===== config.mk =====
export PLATFORM = ihp-sg13g2
export DESIGN_NAME = bist_march_ctrl
export DESIGN_NICKNAME = d
export VERILOG_FILES = /design/src/rtl/bist_pkg.sv /design/src/rtl/bist_addr_gen.sv /design/src/rtl/bist_march_ctrl.sv
export SDC_FILE = /design/constraint.sdc
export NUM_CORES = 1
export LEC_CHECK = 0
export BUFFER_PORTS_ARGS = -buffer_cell sg13g2_buf_2
export CAP_MARGIN = 20
export CORE_MARGIN = 20
export CORE_UTILIZATION = 40
export CTS_CLUSTER_SIZE = 7
export DETAILED_ROUTE_END_ITERATION = 8
export GPL_TIMING_DRIVEN = 0
export PLACE_DENSITY_LB_ADDON = 0.1
export SLEW_MARGIN = 10
export SYNTH_ARGS = -nofsm -noshare
export SYNTH_HDL_FRONTEND = slang
export SYNTH_SLANG_ARGS = --single-unit

===== constraint.sdc =====
create_clock -name clk -period 1.13 [get_ports clk]
set_input_delay 0.226 -clock clk [delete_from_list [all_inputs] [get_ports clk]]
set_output_delay 0.226 -clock clk [all_outputs]
set_load 0.02 [all_outputs]

===== src/rtl/bist_pkg.sv =====
// bist_pkg: shared March C- encodings and per-element tables for the BIST controller.
package bist_pkg;
  typedef enum logic [1:0] {IDLE, RUN, DRAIN, DONE} state_t;
  typedef enum logic {OP_R, OP_W} op_t;
  localparam logic [2:0] E0 = 3'd0;
  localparam logic [2:0] E1 = 3'd1;
  localparam logic [2:0] E2 = 3'd2;
  localparam logic [2:0] E3 = 3'd3;
  localparam logic [2:0] E4 = 3'd4;
  localparam logic [2:0] E5 = 3'd5;
  // Bit e of each table describes element e.
  localparam logic [7:0] ELEM_DOWN = 8'b0001_1000;
  localparam logic [7:0] ELEM_TWO  = 8'b0001_1110;
  localparam logic [7:0] RD_BG     = 8'b0001_0100;
  localparam logic [7:0] WR_BG     = 8'b0000_1010;
  function automatic op_t elem_op(input logic [2:0] e, input logic ph);
    return ELEM_TWO[e] ? (ph ? OP_W : OP_R) : (e == E0 ? OP_W : OP_R);
  endfunction
endpackage


===== src/rtl/bist_addr_gen.sv =====
// bist_addr_gen: loadable up/down address counter; direction is latched at load time.
module bist_addr_gen #(
  parameter int ADDR_SIZE = 4
) (
  input  logic                 clk,
  input  logic                 rst,
  input  logic                 load,
  input  logic                 down,
  input  logic                 en,
  output logic [ADDR_SIZE-1:0] addr,
  output logic                 last
);
  logic dir;
  always_ff @(posedge clk or posedge rst)
    if (rst) begin
      addr <= '0;
      dir  <= 1'b0;
    end else if (load) begin
      addr <= down ? '1 : '0;
      dir  <= down;
    end else if (en) begin
      addr <= dir ? addr - 1'b1 : addr + 1'b1;
    end
  assign last = dir ? (addr == '0) : (addr == '1);
endmodule


===== src/rtl/bist_march_ctrl.sv =====
// bist_march_ctrl: March C- sequencer with read-latency-aligned compare and first-fail logger.
module bist_march_ctrl
  import bist_pkg::*;
#(
  parameter int DATA_SIZE = 8,
  parameter int ADDR_SIZE = 4
) (
  input  logic                 clk,
  input  logic                 rst,
  input  logic                 start,
  output logic [ADDR_SIZE-1:0] mem_addr,
  output logic                 mem_wr,
  output logic                 mem_rd,
  output logic [DATA_SIZE-1:0] data_wr,
  output logic [DATA_SIZE-1:0] data_et,
  output logic                 read_en,
  input  logic                 error,
  output logic                 busy,
  output logic                 done,
  output logic                 fail,
  output logic [ADDR_SIZE-1:0] fail_addr,
  output logic [2:0]           fail_elem,
  output logic [7:0]           fail_count
);
  state_t state, state_n;
  logic [2:0] elem, elem_n;
  logic ph, ph_n;
  logic go, run, op_last, load, load_down, step, last;
  logic exp_q;
  logic [ADDR_SIZE-1:0] addr, pa_q;
  logic [2:0] pe_q;
  op_t op;

  bist_addr_gen #(.ADDR_SIZE(ADDR_SIZE)) u_addr (
    .clk(clk), .rst(rst), .load(load), .down(load_down), .en(step),
    .addr(addr), .last(last)
  );

  assign run     = state == RUN;
  assign go      = (state == IDLE || state == DONE) && start;
  assign op      = elem_op(elem, ph);
  assign op_last = !ELEM_TWO[elem] || ph;

  always_comb begin
    state_n   = state;
    elem_n    = elem;
    ph_n      = ph;
    load      = go;
    load_down = 1'b0;
    step      = 1'b0;
    if (go) begin
      state_n = RUN;
      elem_n  = E0;
      ph_n    = 1'b0;
    end else if (run) begin
      ph_n = ELEM_TWO[elem] && !ph;
      if (op_last && last) begin
        if (elem == E5) state_n = DRAIN;
        else begin
          elem_n    = elem + 3'd1;
          load      = 1'b1;
          load_down = ELEM_DOWN[elem_n];
        end
      end else step = op_last;
    end else if (state == DRAIN) begin
      state_n = DONE;
    end
  end

  always_ff @(posedge clk or posedge rst)
    if (rst) begin
      state <= IDLE;
      elem  <= E0;
      ph    <= 1'b0;
    end else begin
      state <= state_n;
      elem  <= elem_n;
      ph    <= ph_n;
    end

  assign mem_addr = addr;
  assign mem_wr   = run && op == OP_W;
  assign mem_rd   = run && op == OP_R;
  assign data_wr  = {DATA_SIZE{mem_wr && WR_BG[elem]}};
  assign busy     = run || state == DRAIN;
  assign done     = state == DONE;

  // Expected data and location ride one cycle behind the read strobe.
  always_ff @(posedge clk or posedge rst)
    if (rst) begin
      read_en <= 1'b0;
      exp_q   <= 1'b0;
      pa_q    <= '0;
      pe_q    <= '0;
    end else begin
      read_en <= mem_rd;
      if (mem_rd) begin
        exp_q <= RD_BG[elem];
        pa_q  <= addr;
        pe_q  <= elem;
      end
    end
  assign data_et = {DATA_SIZE{exp_q}};

  always_ff @(posedge clk or posedge rst)
    if (rst) begin
      fail       <= 1'b0;
      fail_addr  <= '0;
      fail_elem  <= '0;
      fail_count <= '0;
    end else if (go) begin
      fail       <= 1'b0;
      fail_addr  <= '0;
      fail_elem  <= '0;
      fail_count <= '0;
    end else if (read_en && error) begin
      fail_count <= (fail_count == 8'hff) ? fail_count : fail_count + 8'd1;
      if (!fail) begin
        fail      <= 1'b1;
        fail_addr <= pa_q;
        fail_elem <= pe_q;
      end
    end
endmodule


==> flow_summary.html, run 1 <==
<table>
<tr><th>Metric</th><th>Value</th></tr>
<tr><th colspan="2">Critical path</th></tr>
<tr><td>Worst path buffer plus inverter count</td><td>2</td></tr>
<tr><td>Largest delay share family, worst path</td><td>simple AND/OR/NAND/NOR gates</td></tr>
<tr><td>Worst path depth</td><td>7</td></tr>
<tr><td>Type of the worst setup path</td><td>reg2out</td></tr>
<tr><td>Setup crit start kind</td><td>flip-flop</td></tr>
<tr><td>Crit path required time</td><td>900 ps</td></tr>
<tr><td>Highest net fanout along the worst path</td><td>8</td></tr>
<tr><td>Critical-path top delay cell</td><td>sg13g2_and2_2</td></tr>
<tr><td>Arr. time, crit path</td><td>between 1000 and 1500 ps</td></tr>
<tr><td>Critical path's most frequent cell</td><td>sg13g2_nor2_2</td></tr>
<tr><td>Worst path max stage delay</td><td>200 ps</td></tr>
<tr><td>Endpoint type of the worst setup path</td><td>output pin</td></tr>
<tr><td>Cells along the critical path</td><td>nor2_2 -&gt; nor2b_2 -&gt; a21oi_2 -&gt; nor2_2 -&gt; and2_2 -&gt; buf_2 -&gt; buf_8</td></tr>
<tr><td>Worst R2R Path Depth</td><td>10</td></tr>
<tr><th colspan="2">Route</th></tr>
<tr><td>Routed WL per cell</td><td>23.0 um</td></tr>
<tr><td>Avg Vias per Cell</td><td>~5.3</td></tr>
<tr><td>Vias</td><td>1682</td></tr>
<tr><td>Total length of routed Metal4 wires</td><td>around 55 um</td></tr>
<tr><td>Post-route antenna net violation count</td><td>0</td></tr>
<tr><td>Total detailed-routing wirelength</td><td>7320 um</td></tr>
<tr><td>Iter 0 DRT Violations</td><td>51</td></tr>
<tr><td>Post-route Metal2 wirelength</td><td>4290 um</td></tr>
<tr><td>First-pass iteration count of the detailed router</td><td>4</td></tr>
<tr><td>DRC violation count after routing</td><td>0</td></tr>
<tr><td>Routed wl Metal3</td><td>2980 um</td></tr>
<tr><th colspan="2">Yosys</th></tr>
<tr><td>Mapped Area</td><td>about 3500 um^2</td></tr>
<tr><td>Cell count after synthesis</td><td>213</td></tr>
<tr><td>Post-synthesis sequential area ratio</td><td>0.510</td></tr>
<tr><td>Warnings from Yosys</td><td>1</td></tr>
<tr><td>Post-synthesis cell type count</td><td>31</td></tr>
<tr><td>Area share of the largest cell type after synthesis</td><td>0.510</td></tr>
<tr><td>Most area-hungry cell type in the Yosys netlist</td><td>sg13g2_dfrbpq_1</td></tr>
<tr><td>Seq cells post-synth</td><td>36</td></tr>
<tr><td>Post-synthesis average cell area</td><td>16.2 um^2</td></tr>
<tr><td>Synth top area cells</td><td>sg13g2_dfrbpq_1, sg13g2_nand2_1, sg13g2_mux2_1, sg13g2_nor2_1, sg13g2_xnor2_1</td></tr>
<tr><td>Post-Synthesis Net Count</td><td>roughly 220</td></tr>
<tr><th colspan="2">Clocking</th></tr>
<tr><td>Clock transition time at the flip-flop clock pins of the worst setup and hold paths</td><td>40 ps</td></tr>
<tr><td>Root buf cell</td><td>sg13g2_buf_4</td></tr>
<tr><td>Clock insertion delay at the later pin of the skew report</td><td>230 ps</td></tr>
<tr><td>Number of buffers created by CTS</td><td>9</td></tr>
<tr><td>Clock tree buffer depth</td><td>2</td></tr>
<tr><td>Total number of H-tree levels</td><td>3</td></tr>
<tr><td>Clock tree from TritonCTS</td><td>built</td></tr>
<tr><td>Clock sinks</td><td>36</td></tr>
<tr><td>CTS Hold Bufs</td><td>0</td></tr>
<tr><th colspan="2">Global routing</th></tr>
<tr><td>Wire length of the first global-routing pass</td><td>about 11000 um</td></tr>
<tr><td>Vias in the first global route</td><td>1717</td></tr>
<tr><td>Global-route usage over all layers</td><td>0.0580</td></tr>
<tr><td>Leftover overflow at the end of global routing</td><td>0</td></tr>
<tr><td>Initial antenna violation count</td><td>0</td></tr>
<tr><td>Pin count of the biggest net entering global routing</td><td>9</td></tr>
<tr><th colspan="2">Power</th></tr>
<tr><td>Static leakage</td><td>between 200 and 250 nW</td></tr>
<tr><td>Pwr per Cell Area</td><td>about 1400 nW/um^2</td></tr>
<tr><td>Power Total</td><td>between 0.006 and 0.007 W</td></tr>
<tr><td>Peak ir drop on the vdd network</td><td>10800 uV</td></tr>
<tr><th colspan="2">Layout</th></tr>
<tr><td>Area of the multi-input gates</td><td>1530 um^2</td></tr>
<tr><td>Ratio of cells with drive above 1 in the final layout</td><td>0.365</td></tr>
<tr><td>Commonest cells after routing, fill and taps aside</td><td>sg13g2_buf_2, sg13g2_buf_1, sg13g2_dfrbpq_1</td></tr>
<tr><td>Most common cell after layout, fill and taps aside</td><td>sg13g2_buf_2</td></tr>
<tr><td>Final Core Density</td><td>0.606</td></tr>
<tr><td>Signed area change from the synthesized netlist to the final layout</td><td>41.0%</td></tr>
<tr><td>FF+latch area</td><td>1780 um^2</td></tr>
<tr><td>Antenna cells</td><td>0</td></tr>
<tr><td>Net count of the finished layout</td><td>317</td></tr>
<tr><td>Count of placed standard cells in the final layout, fillers left out</td><td>318</td></tr>
<tr><td>FILL cells</td><td>438</td></tr>
<tr><th colspan="2">Timing</th></tr>
<tr><td>Setup repair after global routing missed its margin</td><td>yes</td></tr>
<tr><td>Number of max-fanout violations in the final report</td><td>0</td></tr>
<tr><td>Final critical delay including setup and external delays</td><td>roughly 1400 ps</td></tr>
<tr><td>Number of pins with negative max-slew slack in the final report</td><td>0</td></tr>
<tr><td>Actual transition at the worst max-transition pin</td><td>269 ps</td></tr>
<tr><td>Setup skew after layout</td><td>4.81 ps</td></tr>
<tr><td>Headroom to the max-slew limit</td><td>0.893</td></tr>
<tr><td>Sum Neg Setup Slack</td><td>-2510 ps</td></tr>
<tr><td>Endpoints failing setup</td><td>17</td></tr>
<tr><td>Max Freq</td><td>732 MHz</td></tr>
<tr><td>Final worst path period share</td><td>1.21</td></tr>
<tr><td>Final hold viol count</td><td>0</td></tr>
<tr><td>Slack of the critical path</td><td>-235 ps</td></tr>
<tr><th colspan="2">Status</th></tr>
<tr><td>Violations in the final reports</td><td>setup timing</td></tr>
<tr><td>Run status</td><td>complete, but fails checks</td></tr>
<tr><th colspan="2">Placement</th></tr>
<tr><td>Port Buffers</td><td>44</td></tr>
<tr><td>Detail Placement HPWL</td><td>roughly 5300 um</td></tr>
<tr><td>Placed Cells</td><td>271</td></tr>
<tr><td>Routability congestion estimate from global placement</td><td>between 0.5 and 0.6</td></tr>
<tr><th colspan="2">Hold path</th></tr>
<tr><td>Number of cells on the worst hold path</td><td>3</td></tr>
<tr><td>Path category of the worst min-delay check</td><td>in2reg</td></tr>
<tr><th colspan="2">Floorplan</th></tr>
<tr><td>Die Area</td><td>17700 um^2</td></tr>
<tr><td>Placeable core region</td><td>8050 um^2</td></tr>
<tr><td>X dimension of the die</td><td>~130 um</td></tr>
<tr><td>Y dimension of the die</td><td>approximately 130 um</td></tr>
<tr><td>IO Count</td><td>45</td></tr>
<tr><td>Initial standard-cell utilization of the core</td><td>0.430</td></tr>
<tr><td>Number of placement rows</td><td>23</td></tr>
<tr><td>N_taps</td><td>0</td></tr>
<tr><th colspan="2">Job</th></tr>
<tr><td>Reported max-cap violation count</td><td>0</td></tr>
</table>
## what timing repair did
action / in CTS / in global routing
setup endpoints to repair: 42 / 38
hold endpoints to repair: 0 / 0
setup buffers: 18 / 22
gates resized for setup: 49 / 34
pin swaps: 11 / 18
## per-stage QoR
step                      hold WS [ps]  instance area (um^2)  setup slack (ps)
final                              232                  4880              -235
after global routing               237                  4880              -308
after CTS                          228                  4590              -248
after detailed placement           286                  3970              -416
after global placement             285                  3870              -269
after floorplan                    269                  3470             0.729
## final timing paths
path	startpoint	endpoint	slack [ps]
max	elem[0]	data_wr[2]	-240
min	error	fail	230
max reg2reg	elem[0]	u_addr.addr[0]	-130
min reg2reg	fail_elem[0]	fail_elem[0]	290
max in group asynchronous	rst	fail_count[0]	380
min in group asynchronous	rst	state[1]	310
## worst reg2reg max path, stage delays in order, from the launching register on
cell and delay, ps:
sg13g2_dfrbpq_2 190, sg13g2_nor2_2 80, sg13g2_buf_1 80, sg13g2_buf_2 80, sg13g2_mux2_1 170, sg13g2_buf_1 80, sg13g2_nor2_2 100, sg13g2_nand3_1 110
sg13g2_buf_4 100, sg13g2_o21ai_1 40, sg13g2_mux2_1 110
## layer usage
| layer | up-vias | GRT usage | share of wire |
|---|---|---|---|
| Metal1 | 934 | - | - |
| Metal2 | 734 | 0.152 | 0.59 |
| Metal3 | 14 | 0.0878 | 0.41 |
| Metal4 | 0 | 0 | 0.0075 |
| Metal5 | - | 0 | 0 |
## Yosys cell counts
master	number
sg13g2_a21o_1	2
sg13g2_a21oi_1	14
sg13g2_a221oi_1	3
sg13g2_a22oi_1	4
sg13g2_and2_1	5
sg13g2_and3_1	2
sg13g2_buf_1	16
sg13g2_buf_2	1
sg13g2_buf_4	2
sg13g2_buf_8	1
sg13g2_dfrbpq_1	36
sg13g2_inv_1	14
sg13g2_mux2_1	11
sg13g2_mux2_2	1
sg13g2_nand2_1	30
sg13g2_nand2b_1	3
sg13g2_nand2b_2	1
sg13g2_nand3_1	5
sg13g2_nand3b_1	1
sg13g2_nand4_1	2
sg13g2_nor2_1	22
sg13g2_nor2b_1	6
sg13g2_nor3_1	2
sg13g2_nor4_1	2
sg13g2_nor4_2	1
sg13g2_o21ai_1	10
sg13g2_or2_1	3
sg13g2_or2_2	2
sg13g2_or3_1	1
sg13g2_xnor2_1	9
sg13g2_xor2_1	1
## report_power, final
group / internal [W] / switching (W) / total, W
logic: 0.00192 / 0.00146 / 0.00337
registers: 0.00239 / 0.000226 / 0.00262
clock network: 0.000332 / 0.000308 / 0.000640
total: 0.00464 / 0.00199 / 0.00663
## final cells by class
cell class	count	area share
clock buffers	12	0.0312
clock inverters	4	0.00446
plain buffers	18	0.0524
flip-flops and latches	36	0.364
multi-input cells	143	0.315
repair buffers	91	0.214
inverters	14	0.0190
## flip-flops by register name (all words and copies together), names as in the netlist
register and cells:
fail 1, state 2, exp_q 1, pe_q 3
fail_elem 3, ph 1, u_addr.dir 1, elem 3
fail_count 8, pa_q 4, read_en 1, u_addr.addr 4
fail_addr 4
## cells by family after synthesis
group,after synthesis,synth area share
flip-flops,36,0.510
buffers and inverters,34,0.0734
multiplexers,12,0.0635
AO/OA/AOI/OAI,33,0.0954
AND/OR/NAND/NOR,88,0.216
XOR/XNOR,10,0.0420
No activity file was read; power rests on OpenSTA's default activity.
==> run 2: changes to the inputs <==
- MAX_ROUTING_LAYER: unset -> Metal4
- PLACE_DENSITY: unset -> 0.65
- PLACE_DENSITY_LB_ADDON: 0.1 -> unset
==> flow_summary.html, run 2 (synthesis gave the netlist of run 1 again) <==
<table>
<tr><th>Metric</th><th>Value</th></tr>
<tr><th colspan="2">Timing</th></tr>
<tr><td>Final hold viol count</td><td>0 (unchanged)</td></tr>
<tr><td>Number of max-fanout violations in the final report</td><td>0 (unchanged)</td></tr>
<tr><td>Endpoints failing setup</td><td>16 (-1)</td></tr>
<tr><td>Final worst path period share</td><td>1.13 (-0.0748)</td></tr>
<tr><td>Worst Hold Margin</td><td>215 ps (-17.4 ps)</td></tr>
<tr><td>Final critical delay including setup and external delays</td><td>1280 ps (-84.5 ps)</td></tr>
<tr><td>Max Freq</td><td>781 MHz (+6.6%)</td></tr>
<tr><td>Headroom to the max-slew limit</td><td>0.898 (+0.00538)</td></tr>
<tr><td>Setup repair after global routing missed its margin</td><td>yes</td></tr>
<tr><td>Number of pins with negative max-slew slack in the final report</td><td>0 (unchanged)</td></tr>
<tr><td>Slack of the critical path</td><td>-151 ps (+84.5 ps)</td></tr>
<tr><td>Actual transition at the worst max-transition pin</td><td>256 ps (-13.5 ps)</td></tr>
<tr><td>Setup skew after layout</td><td>7.58 ps (+2.78 ps)</td></tr>
<tr><th colspan="2">Floorplan</th></tr>
<tr><td>Y dimension of the die</td><td>133 um (unchanged)</td></tr>
<tr><td>IO Count</td><td>45 (unchanged)</td></tr>
<tr><td>Number of placement rows</td><td>23 (unchanged)</td></tr>
<tr><td>X dimension of the die</td><td>133 um (unchanged)</td></tr>
<tr><td>N_taps</td><td>0 (unchanged)</td></tr>
<tr><td>Initial standard-cell utilization of the core</td><td>0.430 (unchanged)</td></tr>
<tr><td>Placeable core region</td><td>8050 um^2 (unchanged)</td></tr>
<tr><td>Die Area</td><td>17700 um^2 (unchanged)</td></tr>
<tr><th colspan="2">Route</th></tr>
<tr><td>Vias</td><td>1673 (-0.54%)</td></tr>
<tr><td>First-pass iteration count of the detailed router</td><td>4 (unchanged)</td></tr>
<tr><td>Iter 0 DRT Violations</td><td>71 (+39%)</td></tr>
<tr><td>Avg Vias per Cell</td><td>5.28 (-0.22%)</td></tr>
<tr><td>DRC violation count after routing</td><td>0 (unchanged)</td></tr>
<tr><td>Total detailed-routing wirelength</td><td>6950 um (-5.1%)</td></tr>
<tr><td>Routed WL per cell</td><td>21.9 um (-4.8%)</td></tr>
<tr><td>Post-route antenna net violation count</td><td>0 (unchanged)</td></tr>
<tr><th colspan="2">Critical path</th></tr>
<tr><td>Setup slack on the worst flop-to-flop path</td><td>-90 ps (+40 ps)</td></tr>
<tr><td>Setup crit start kind</td><td>flip-flop</td></tr>
<tr><td>Endpoint type of the worst setup path</td><td>output pin</td></tr>
<tr><td>Reg-to-Reg Start</td><td>elem[1]</td></tr>
<tr><td>Worst R2R Path Depth</td><td>9 (-1)</td></tr>
<tr><td>Type of the worst setup path</td><td>reg2out</td></tr>
<tr><td>Cells along the critical path</td><td>nor2_2 -&gt; nor2b_2 -&gt; a21oi_2 -&gt; nor2_2 -&gt; and2_2 -&gt; buf_2 -&gt; buf_8</td></tr>
<tr><td>Crit path required time</td><td>900 ps (about the same)</td></tr>
<tr><td>Endpoint of the worst setup timing path</td><td>data_wr[6]</td></tr>
<tr><td>Capture instance of the worst register-to-register path</td><td>u_addr.addr[0]</td></tr>
<tr><td>Highest net fanout along the worst path</td><td>8 (unchanged)</td></tr>
<tr><td>Arr. time, crit path</td><td>1050 ps (-90 ps)</td></tr>
<tr><td>Worst path max stage delay</td><td>190 ps (about the same)</td></tr>
<tr><td>CP startpoint</td><td>elem[0]</td></tr>
<tr><td>Critical-path top delay cell</td><td>sg13g2_dfrbpq_2</td></tr>
<tr><td>Critical path's most frequent cell</td><td>sg13g2_nor2_2</td></tr>
<tr><th colspan="2">Layout</th></tr>
<tr><td>FILL cells</td><td>455 (+3.9%)</td></tr>
<tr><td>Reg with most FFs</td><td>fail_count</td></tr>
<tr><td>Commonest cells after routing, fill and taps aside</td><td>sg13g2_buf_2, sg13g2_buf_1, sg13g2_dfrbpq_1</td></tr>
<tr><td>Most common cell after layout, fill and taps aside</td><td>sg13g2_buf_2</td></tr>
<tr><td>Antenna cells</td><td>0 (unchanged)</td></tr>
<tr><td>Signed area change from the synthesized netlist to the final layout</td><td>35.8%</td></tr>
<tr><td>Ratio of cells with drive above 1 in the final layout</td><td>0.338 (-0.0272)</td></tr>
<tr><td>Net count of the finished layout</td><td>316 (-0.32%)</td></tr>
<tr><td>Max reg flops</td><td>8 (unchanged)</td></tr>
<tr><th colspan="2">Clocking</th></tr>
<tr><td>Clock tree buffer depth</td><td>2 (unchanged)</td></tr>
<tr><td>Clock tree from TritonCTS</td><td>built</td></tr>
<tr><td>Clock transition time at the flip-flop clock pins of the worst setup and hold paths</td><td>40 ps (about the same)</td></tr>
<tr><td>CTS Hold Bufs</td><td>0 (unchanged)</td></tr>
<tr><td>Total number of H-tree levels</td><td>3 (unchanged)</td></tr>
<tr><td>Clock insertion delay at the later pin of the skew report</td><td>220 ps (about the same)</td></tr>
<tr><td>Root buf cell</td><td>sg13g2_buf_4</td></tr>
<tr><td>Clock sinks</td><td>36 (unchanged)</td></tr>
<tr><td>Number of buffers created by CTS</td><td>9 (unchanged)</td></tr>
<tr><th colspan="2">Status</th></tr>
<tr><td>Run status</td><td>complete, but fails checks</td></tr>
<tr><td>Violations in the final reports</td><td>setup timing</td></tr>
<tr><th colspan="2">Power</th></tr>
<tr><td>Comb pwr share</td><td>0.488 (-0.021)</td></tr>
<tr><td>Sequential share of power</td><td>0.412 (+0.017)</td></tr>
<tr><td>Static leakage</td><td>240 nW (+1.6%)</td></tr>
<tr><td>Switching power total</td><td>0.00190 W (-4.3%)</td></tr>
<tr><td>Pint</td><td>0.00443 W (-4.5%)</td></tr>
<tr><td>Peak ir drop on the vdd network</td><td>9410 uV (-13%)</td></tr>
<tr><td>Pwr per Cell Area</td><td>1350 nW/um^2 (-0.76%)</td></tr>
<tr><td>Fraction of power consumed by the clock network</td><td>0.100 (+0.003)</td></tr>
<tr><td>Switching part of the total power</td><td>0.300 (+0.000503)</td></tr>
<tr><th colspan="2">Global routing</th></tr>
<tr><td>Leftover overflow at the end of global routing</td><td>0 (unchanged)</td></tr>
<tr><td>Initial antenna violation count</td><td>0 (unchanged)</td></tr>
<tr><td>Vias in the first global route</td><td>1625 (-5.4%)</td></tr>
<tr><td>Wire length of the first global-routing pass</td><td>10400 um (-7.1%)</td></tr>
<tr><td>Pin count of the biggest net entering global routing</td><td>9 (unchanged)</td></tr>
<tr><td>Global-route usage over all layers</td><td>0.0748 (+0.0168)</td></tr>
<tr><th colspan="2">Placement</th></tr>
<tr><td>Port Buffers</td><td>44 (unchanged)</td></tr>
<tr><td>Routability congestion estimate from global placement</td><td>0.662 (+31%)</td></tr>
<tr><td>Worst slack, placed</td><td>-352 ps (+64.5 ps)</td></tr>
<tr><td>Detail Placement HPWL</td><td>4960 um (-5.6%)</td></tr>
<tr><th colspan="2">Hold path</th></tr>
<tr><td>Path category of the worst min-delay check</td><td>in2reg</td></tr>
<tr><td>Number of cells on the worst hold path</td><td>2 (-1)</td></tr>
<tr><th colspan="2">Job</th></tr>
<tr><td>Reported max-cap violation count</td><td>0 (unchanged)</td></tr>
</table>
run 2: what timing repair did:
item                                   CTS  global route
gates resized for setup                 49            16
endpoints found under the hold margin    0             0
setup endpoints to repair               37            36
gates cloned                             0             0
pin swaps                               15             8
setup buffers                           28            25
run 2: metrics by stage:
step           power, W  std cells  instance area [um^2]  utilization  setup TNS (ps)
2_1_floorplan   0.00414        213                  3470            -               0
3_3_place_gp    0.00478        257                  3870        0.481           -9380
3_5_place_dp    0.00486        270                  3970        0.492           -6720
4_1_cts         0.00618        305                  4550        0.565           -1900
5_1_grt         0.00668        317                  4700        0.583           -3080
6_report        0.00634        317                  4700        0.583           -1600
run 2: worst min-delay path by stage:
stage	startpoint	slack (ps)	to
floorplan	pa_q[0]	270	fail_addr[0]
global placement	pa_q[0]	280	fail_addr[0]
detailed placement	pe_q[1]	280	fail_elem[1]
CTS	start	210	fail_count[6]
global route	start	210	fail_count[6]
finish	start	210	fail_count[6]
run 2: layer usage:
metal   vias to the layer above  wire length [um]  global-route usage
Metal1                      926                 -                   -
Metal2                      720              3980               0.144
Metal3                       27              2840              0.0788
Metal4                        0               129                   0
Metal5                        -                 0                   -
run 2: worst max-delay path, delay by kind of cell (launching register included):
kind | cells | cell delay (ps)
flops | 1 | 190
simple gates | 4 | 420
buf+inv | 2 | 180
compound gates | 1 | 40
run 2: final cells by class:
type / count / area, um^2 / share of cell area
Sequential cell: 36 / 1780 / 0.378
Multi-Input combinational cell: 143 / 1520 / 0.323
Timing Repair Buffer: 90 / 980 / 0.209
Buffer: 18 / 174 / 0.0371
Clock buffer: 12 / 152 / 0.0324
Inverter: 14 / 78.0 / 0.0166
Clock inverter: 4 / 21.8 / 0.00463
run 2: power groups by stage:
stage | sequential, W | clock [W] | combinational [W]
detailed placement | 0.00263 | 0 | 0.00223
floorplan | 0.00274 | 0 | 0.00140
finish | 0.00261 | 0.000633 | 0.00309
global placement | 0.00264 | 0 | 0.00214
CTS | 0.00261 | 0.000647 | 0.00292
global route | 0.00266 | 0.000692 | 0.00332
==> run 3: changes to the inputs <==
- REMOVE_ABC_BUFFERS: unset -> 1
==> flow_summary.html, run 3 (synthesis gave the netlist of run 1 again) <==
<table>
<tr><th>Metric</th><th>Value</th></tr>
<tr><th colspan="2">Critical path</th></tr>
<tr><td>Type of the worst setup path</td><td>reg2out</td></tr>
<tr><td>Critical path's most frequent cell</td><td>sg13g2_nor2_2</td></tr>
<tr><td>Endpoint type of the worst setup path</td><td>output pin</td></tr>
<tr><td>Cells along the critical path</td><td>nor2_2 -&gt; nor2b_2 -&gt; a21oi_2 -&gt; nor2_2 -&gt; and2_2 -&gt; buf_16 -&gt; buf_8</td></tr>
<tr><td>Worst path buffer plus inverter count</td><td>2 (unchanged)</td></tr>
<tr><td>Worst path max stage delay</td><td>210 ps (+20 ps)</td></tr>
<tr><td>Highest net fanout along the worst path</td><td>7 (-1)</td></tr>
<tr><td>Setup crit start kind</td><td>flip-flop</td></tr>
<tr><td>Largest delay share family, worst path</td><td>simple AND/OR/NAND/NOR gates</td></tr>
<tr><td>Arr. time, crit path</td><td>1080 ps (+30 ps)</td></tr>
<tr><td>Critical-path top delay cell</td><td>sg13g2_dfrbpq_2</td></tr>
<tr><td>Crit path required time</td><td>900 ps (about the same)</td></tr>
<tr><td>Reg-to-Reg Start</td><td>elem[2]</td></tr>
<tr><td>CP startpoint</td><td>elem[0]</td></tr>
<tr><th colspan="2">Floorplan</th></tr>
<tr><td>N_taps</td><td>0 (unchanged)</td></tr>
<tr><td>Die Area</td><td>17700 um^2 (unchanged)</td></tr>
<tr><td>IO Count</td><td>45 (unchanged)</td></tr>
<tr><td>Y dimension of the die</td><td>133 um (unchanged)</td></tr>
<tr><td>X dimension of the die</td><td>133 um (unchanged)</td></tr>
<tr><td>Number of placement rows</td><td>23 (unchanged)</td></tr>
<tr><td>Placeable core region</td><td>8050 um^2 (unchanged)</td></tr>
<tr><td>Initial standard-cell utilization of the core</td><td>0.430 (unchanged)</td></tr>
<tr><th colspan="2">Power</th></tr>
<tr><td>Pwr per Cell Area</td><td>1380 nW/um^2 (+2.2%)</td></tr>
<tr><td>Power Total</td><td>0.00645 W (+1.8%)</td></tr>
<tr><td>Switching part of the total power</td><td>0.301 (+0.000786)</td></tr>
<tr><td>Comb pwr share</td><td>0.498 (+0.010)</td></tr>
<tr><td>Switching power total</td><td>0.00194 W (+2.0%)</td></tr>
<tr><td>Peak ir drop on the vdd network</td><td>9000 uV (-4.4%)</td></tr>
<tr><td>Pint</td><td>0.00451 W (+1.7%)</td></tr>
<tr><td>Fraction of power consumed by the clock network</td><td>0.095 (-0.005)</td></tr>
<tr><td>Sequential share of power</td><td>0.407 (-0.005)</td></tr>
<tr><td>Static leakage</td><td>245 nW (+2.1%)</td></tr>
<tr><th colspan="2">Job</th></tr>
<tr><td>Reported max-cap violation count</td><td>0 (unchanged)</td></tr>
<tr><th colspan="2">Route</th></tr>
<tr><td>Avg Vias per Cell</td><td>5.51 (+4.4%)</td></tr>
<tr><td>Total detailed-routing wirelength</td><td>7320 um (+5.4%)</td></tr>
<tr><td>Iter 0 DRT Violations</td><td>63 (-11%)</td></tr>
<tr><td>Post-route antenna net violation count</td><td>0 (unchanged)</td></tr>
<tr><td>First-pass iteration count of the detailed router</td><td>4 (unchanged)</td></tr>
<tr><td>Routed WL per cell</td><td>23.9 um (+9.1%)</td></tr>
<tr><td>Vias</td><td>1686 (+0.78%)</td></tr>
<tr><td>DRC violation count after routing</td><td>0 (unchanged)</td></tr>
<tr><th colspan="2">Timing</th></tr>
<tr><td>Setup repair after global routing missed its margin</td><td>yes</td></tr>
<tr><td>Number of pins with negative max-slew slack in the final report</td><td>0 (unchanged)</td></tr>
<tr><td>Final worst path period share</td><td>1.15 (+0.0208)</td></tr>
<tr><td>Max Freq</td><td>767 MHz (-1.8%)</td></tr>
<tr><td>Headroom to the max-slew limit</td><td>0.893 (-0.00486)</td></tr>
<tr><td>Slack of the critical path</td><td>-174 ps (-23.4 ps)</td></tr>
<tr><td>Sum Neg Setup Slack</td><td>-1950 ps (-347 ps)</td></tr>
<tr><td>Actual transition at the worst max-transition pin</td><td>268 ps (+12.2 ps)</td></tr>
<tr><td>Final hold viol count</td><td>0 (unchanged)</td></tr>
<tr><td>Endpoints failing setup</td><td>18 (+2)</td></tr>
<tr><td>Setup skew after layout</td><td>8.41 ps (+0.823 ps)</td></tr>
<tr><td>Final critical delay including setup and external delays</td><td>1300 ps (+23.4 ps)</td></tr>
<tr><td>Number of max-fanout violations in the final report</td><td>0 (unchanged)</td></tr>
<tr><th colspan="2">Status</th></tr>
<tr><td>Run status</td><td>complete, but fails checks</td></tr>
<tr><td>Violations in the final reports</td><td>setup timing</td></tr>
<tr><th colspan="2">Layout</th></tr>
<tr><td>Commonest cells after routing, fill and taps aside</td><td>sg13g2_buf_1, sg13g2_buf_2, sg13g2_nand2_1, sg13g2_dfrbpq_1, sg13g2_nor2_1</td></tr>
<tr><td>Most common cell after layout, fill and taps aside</td><td>sg13g2_buf_1</td></tr>
<tr><td>Reg with most FFs</td><td>fail_count</td></tr>
<tr><td>Count of placed standard cells in the final layout, fillers left out</td><td>306 (-3.5%)</td></tr>
<tr><td>Post-route cell area</td><td>4680 um^2 (-0.42%)</td></tr>
<tr><td>Signed area change from the synthesized netlist to the final layout</td><td>35.2%</td></tr>
<tr><td>Ratio of cells with drive above 1 in the final layout</td><td>0.301 (-0.0369)</td></tr>
<tr><td>Net count of the finished layout</td><td>308 (-2.5%)</td></tr>
<tr><td>Max reg flops</td><td>8 (unchanged)</td></tr>
<tr><td>Antenna cells</td><td>0 (unchanged)</td></tr>
<tr><th colspan="2">Global routing</th></tr>
<tr><td>Wire length of the first global-routing pass</td><td>11600 um (+12%)</td></tr>
<tr><td>Vias in the first global route</td><td>1785 (+9.8%)</td></tr>
<tr><td>Initial antenna violation count</td><td>0 (unchanged)</td></tr>
<tr><td>Global-route usage over all layers</td><td>0.0835 (+0.00868)</td></tr>
<tr><td>Pin count of the biggest net entering global routing</td><td>9 (unchanged)</td></tr>
<tr><td>Leftover overflow at the end of global routing</td><td>0 (unchanged)</td></tr>
<tr><th colspan="2">Placement</th></tr>
<tr><td>Placed standard-cell area</td><td>3780 um^2 (-4.6%)</td></tr>
<tr><td>Port Buffers</td><td>44 (unchanged)</td></tr>
<tr><td>Routability congestion estimate from global placement</td><td>0.726 (+9.5%)</td></tr>
<tr><td>Placed Cells</td><td>251 (-7.0%)</td></tr>
<tr><td>Worst slack, placed</td><td>-346 ps (+5.80 ps)</td></tr>
<tr><td>Detail Placement HPWL</td><td>5010 um (+0.99%)</td></tr>
<tr><th colspan="2">Hold path</th></tr>
<tr><td>Path category of the worst min-delay check</td><td>in2reg</td></tr>
<tr><td>Beginning of the worst hold path</td><td>start</td></tr>
<tr><th colspan="2">Clocking</th></tr>
<tr><td>Clock tree from TritonCTS</td><td>built</td></tr>
<tr><td>Total number of H-tree levels</td><td>3 (unchanged)</td></tr>
<tr><td>Number of buffers created by CTS</td><td>9 (unchanged)</td></tr>
<tr><td>Clock insertion delay at the later pin of the skew report</td><td>230 ps (about the same)</td></tr>
<tr><td>CTS Hold Bufs</td><td>0 (unchanged)</td></tr>
<tr><td>Clock transition time at the flip-flop clock pins of the worst setup and hold paths</td><td>40 ps (about the same)</td></tr>
<tr><td>Root buf cell</td><td>sg13g2_buf_4</td></tr>
<tr><td>Clock tree buffer depth</td><td>2 (unchanged)</td></tr>
<tr><td>Clock sinks</td><td>36 (unchanged)</td></tr>
</table>
run 3: changes by cell type in the layout (fill, tap and decap cells not counted), moves of 2 or more:
cell	previous run	this run
sg13g2_buf_1	42	45
sg13g2_buf_16	0	6
sg13g2_buf_2	49	39
sg13g2_buf_4	14	11
sg13g2_buf_8	15	8
sg13g2_dfrbpq_1	29	27
sg13g2_dfrbpq_2	7	9
sg13g2_nor4_1	0	2
sg13g2_nor4_2	3	1
run 3: path summary, 6_finish.rpt:
path	to	slack (ps)	cells past startpoint
min in group asynchronous	ph	350	3
min reg2reg	fail_addr[2]	300	2
max in group asynchronous	fail_addr[1]	130	6
max	data_wr[5]	-170	7
max reg2reg	u_addr.addr[0]	-100	6
min	fail_count[6]	210	2
run 3: layout make-up:
type / instances / area (um^2)
clock buffer: 9 / 131
clock inverter: 4 / 21.8
fill: 447 / 3380
sequential: 36 / 1780
timing repair buffer: 100 / 1170
inverter: 14 / 90.7
multi-input combinational: 143 / 1480
run 3: power groups by stage:
stage,Clock [W],Sequential (W),Combinational [W]
after CTS,0.000632,0.00262,0.00303
after detailed placement,0,0.00263,0.00207
final,0.000610,0.00263,0.00321
after global placement,0,0.00268,0.00192
after floorplan,0,0.00281,0.00115
after global routing,0.000691,0.00268,0.00344
run 3: worst register-to-register path, delay by kind of cell, from the launching register on:
family,cells,stage delay (ps)
simple gates,4,590
buf+inv,1,110
mux,1,200
flops,1,210
run 3: through the flow:
stage / hold slack [ps] / util
detailed placement: 291 / 0.470
global route: 199 / 0.581
CTS: 204 / 0.554
finish: 209 / 0.581
global placement: 286 / 0.457
floorplan: 273 / -
run 3: routing by layer:
layer   GRT usage  up-vias  routed length [um]
Metal4          0        0                 158
Metal3     0.0993       43                3420
Metal1          -      905                   -
Metal5          -        -                   0
Metal2      0.146      738                3740
run 3: what timing repair did:
action / in CTS / in global routing
setup buffers: 27 / 28
pin swaps: 7 / 11
resized for setup: 45 / 17
endpoints found under the setup margin: 39 / 36
cloned: 0 / 0
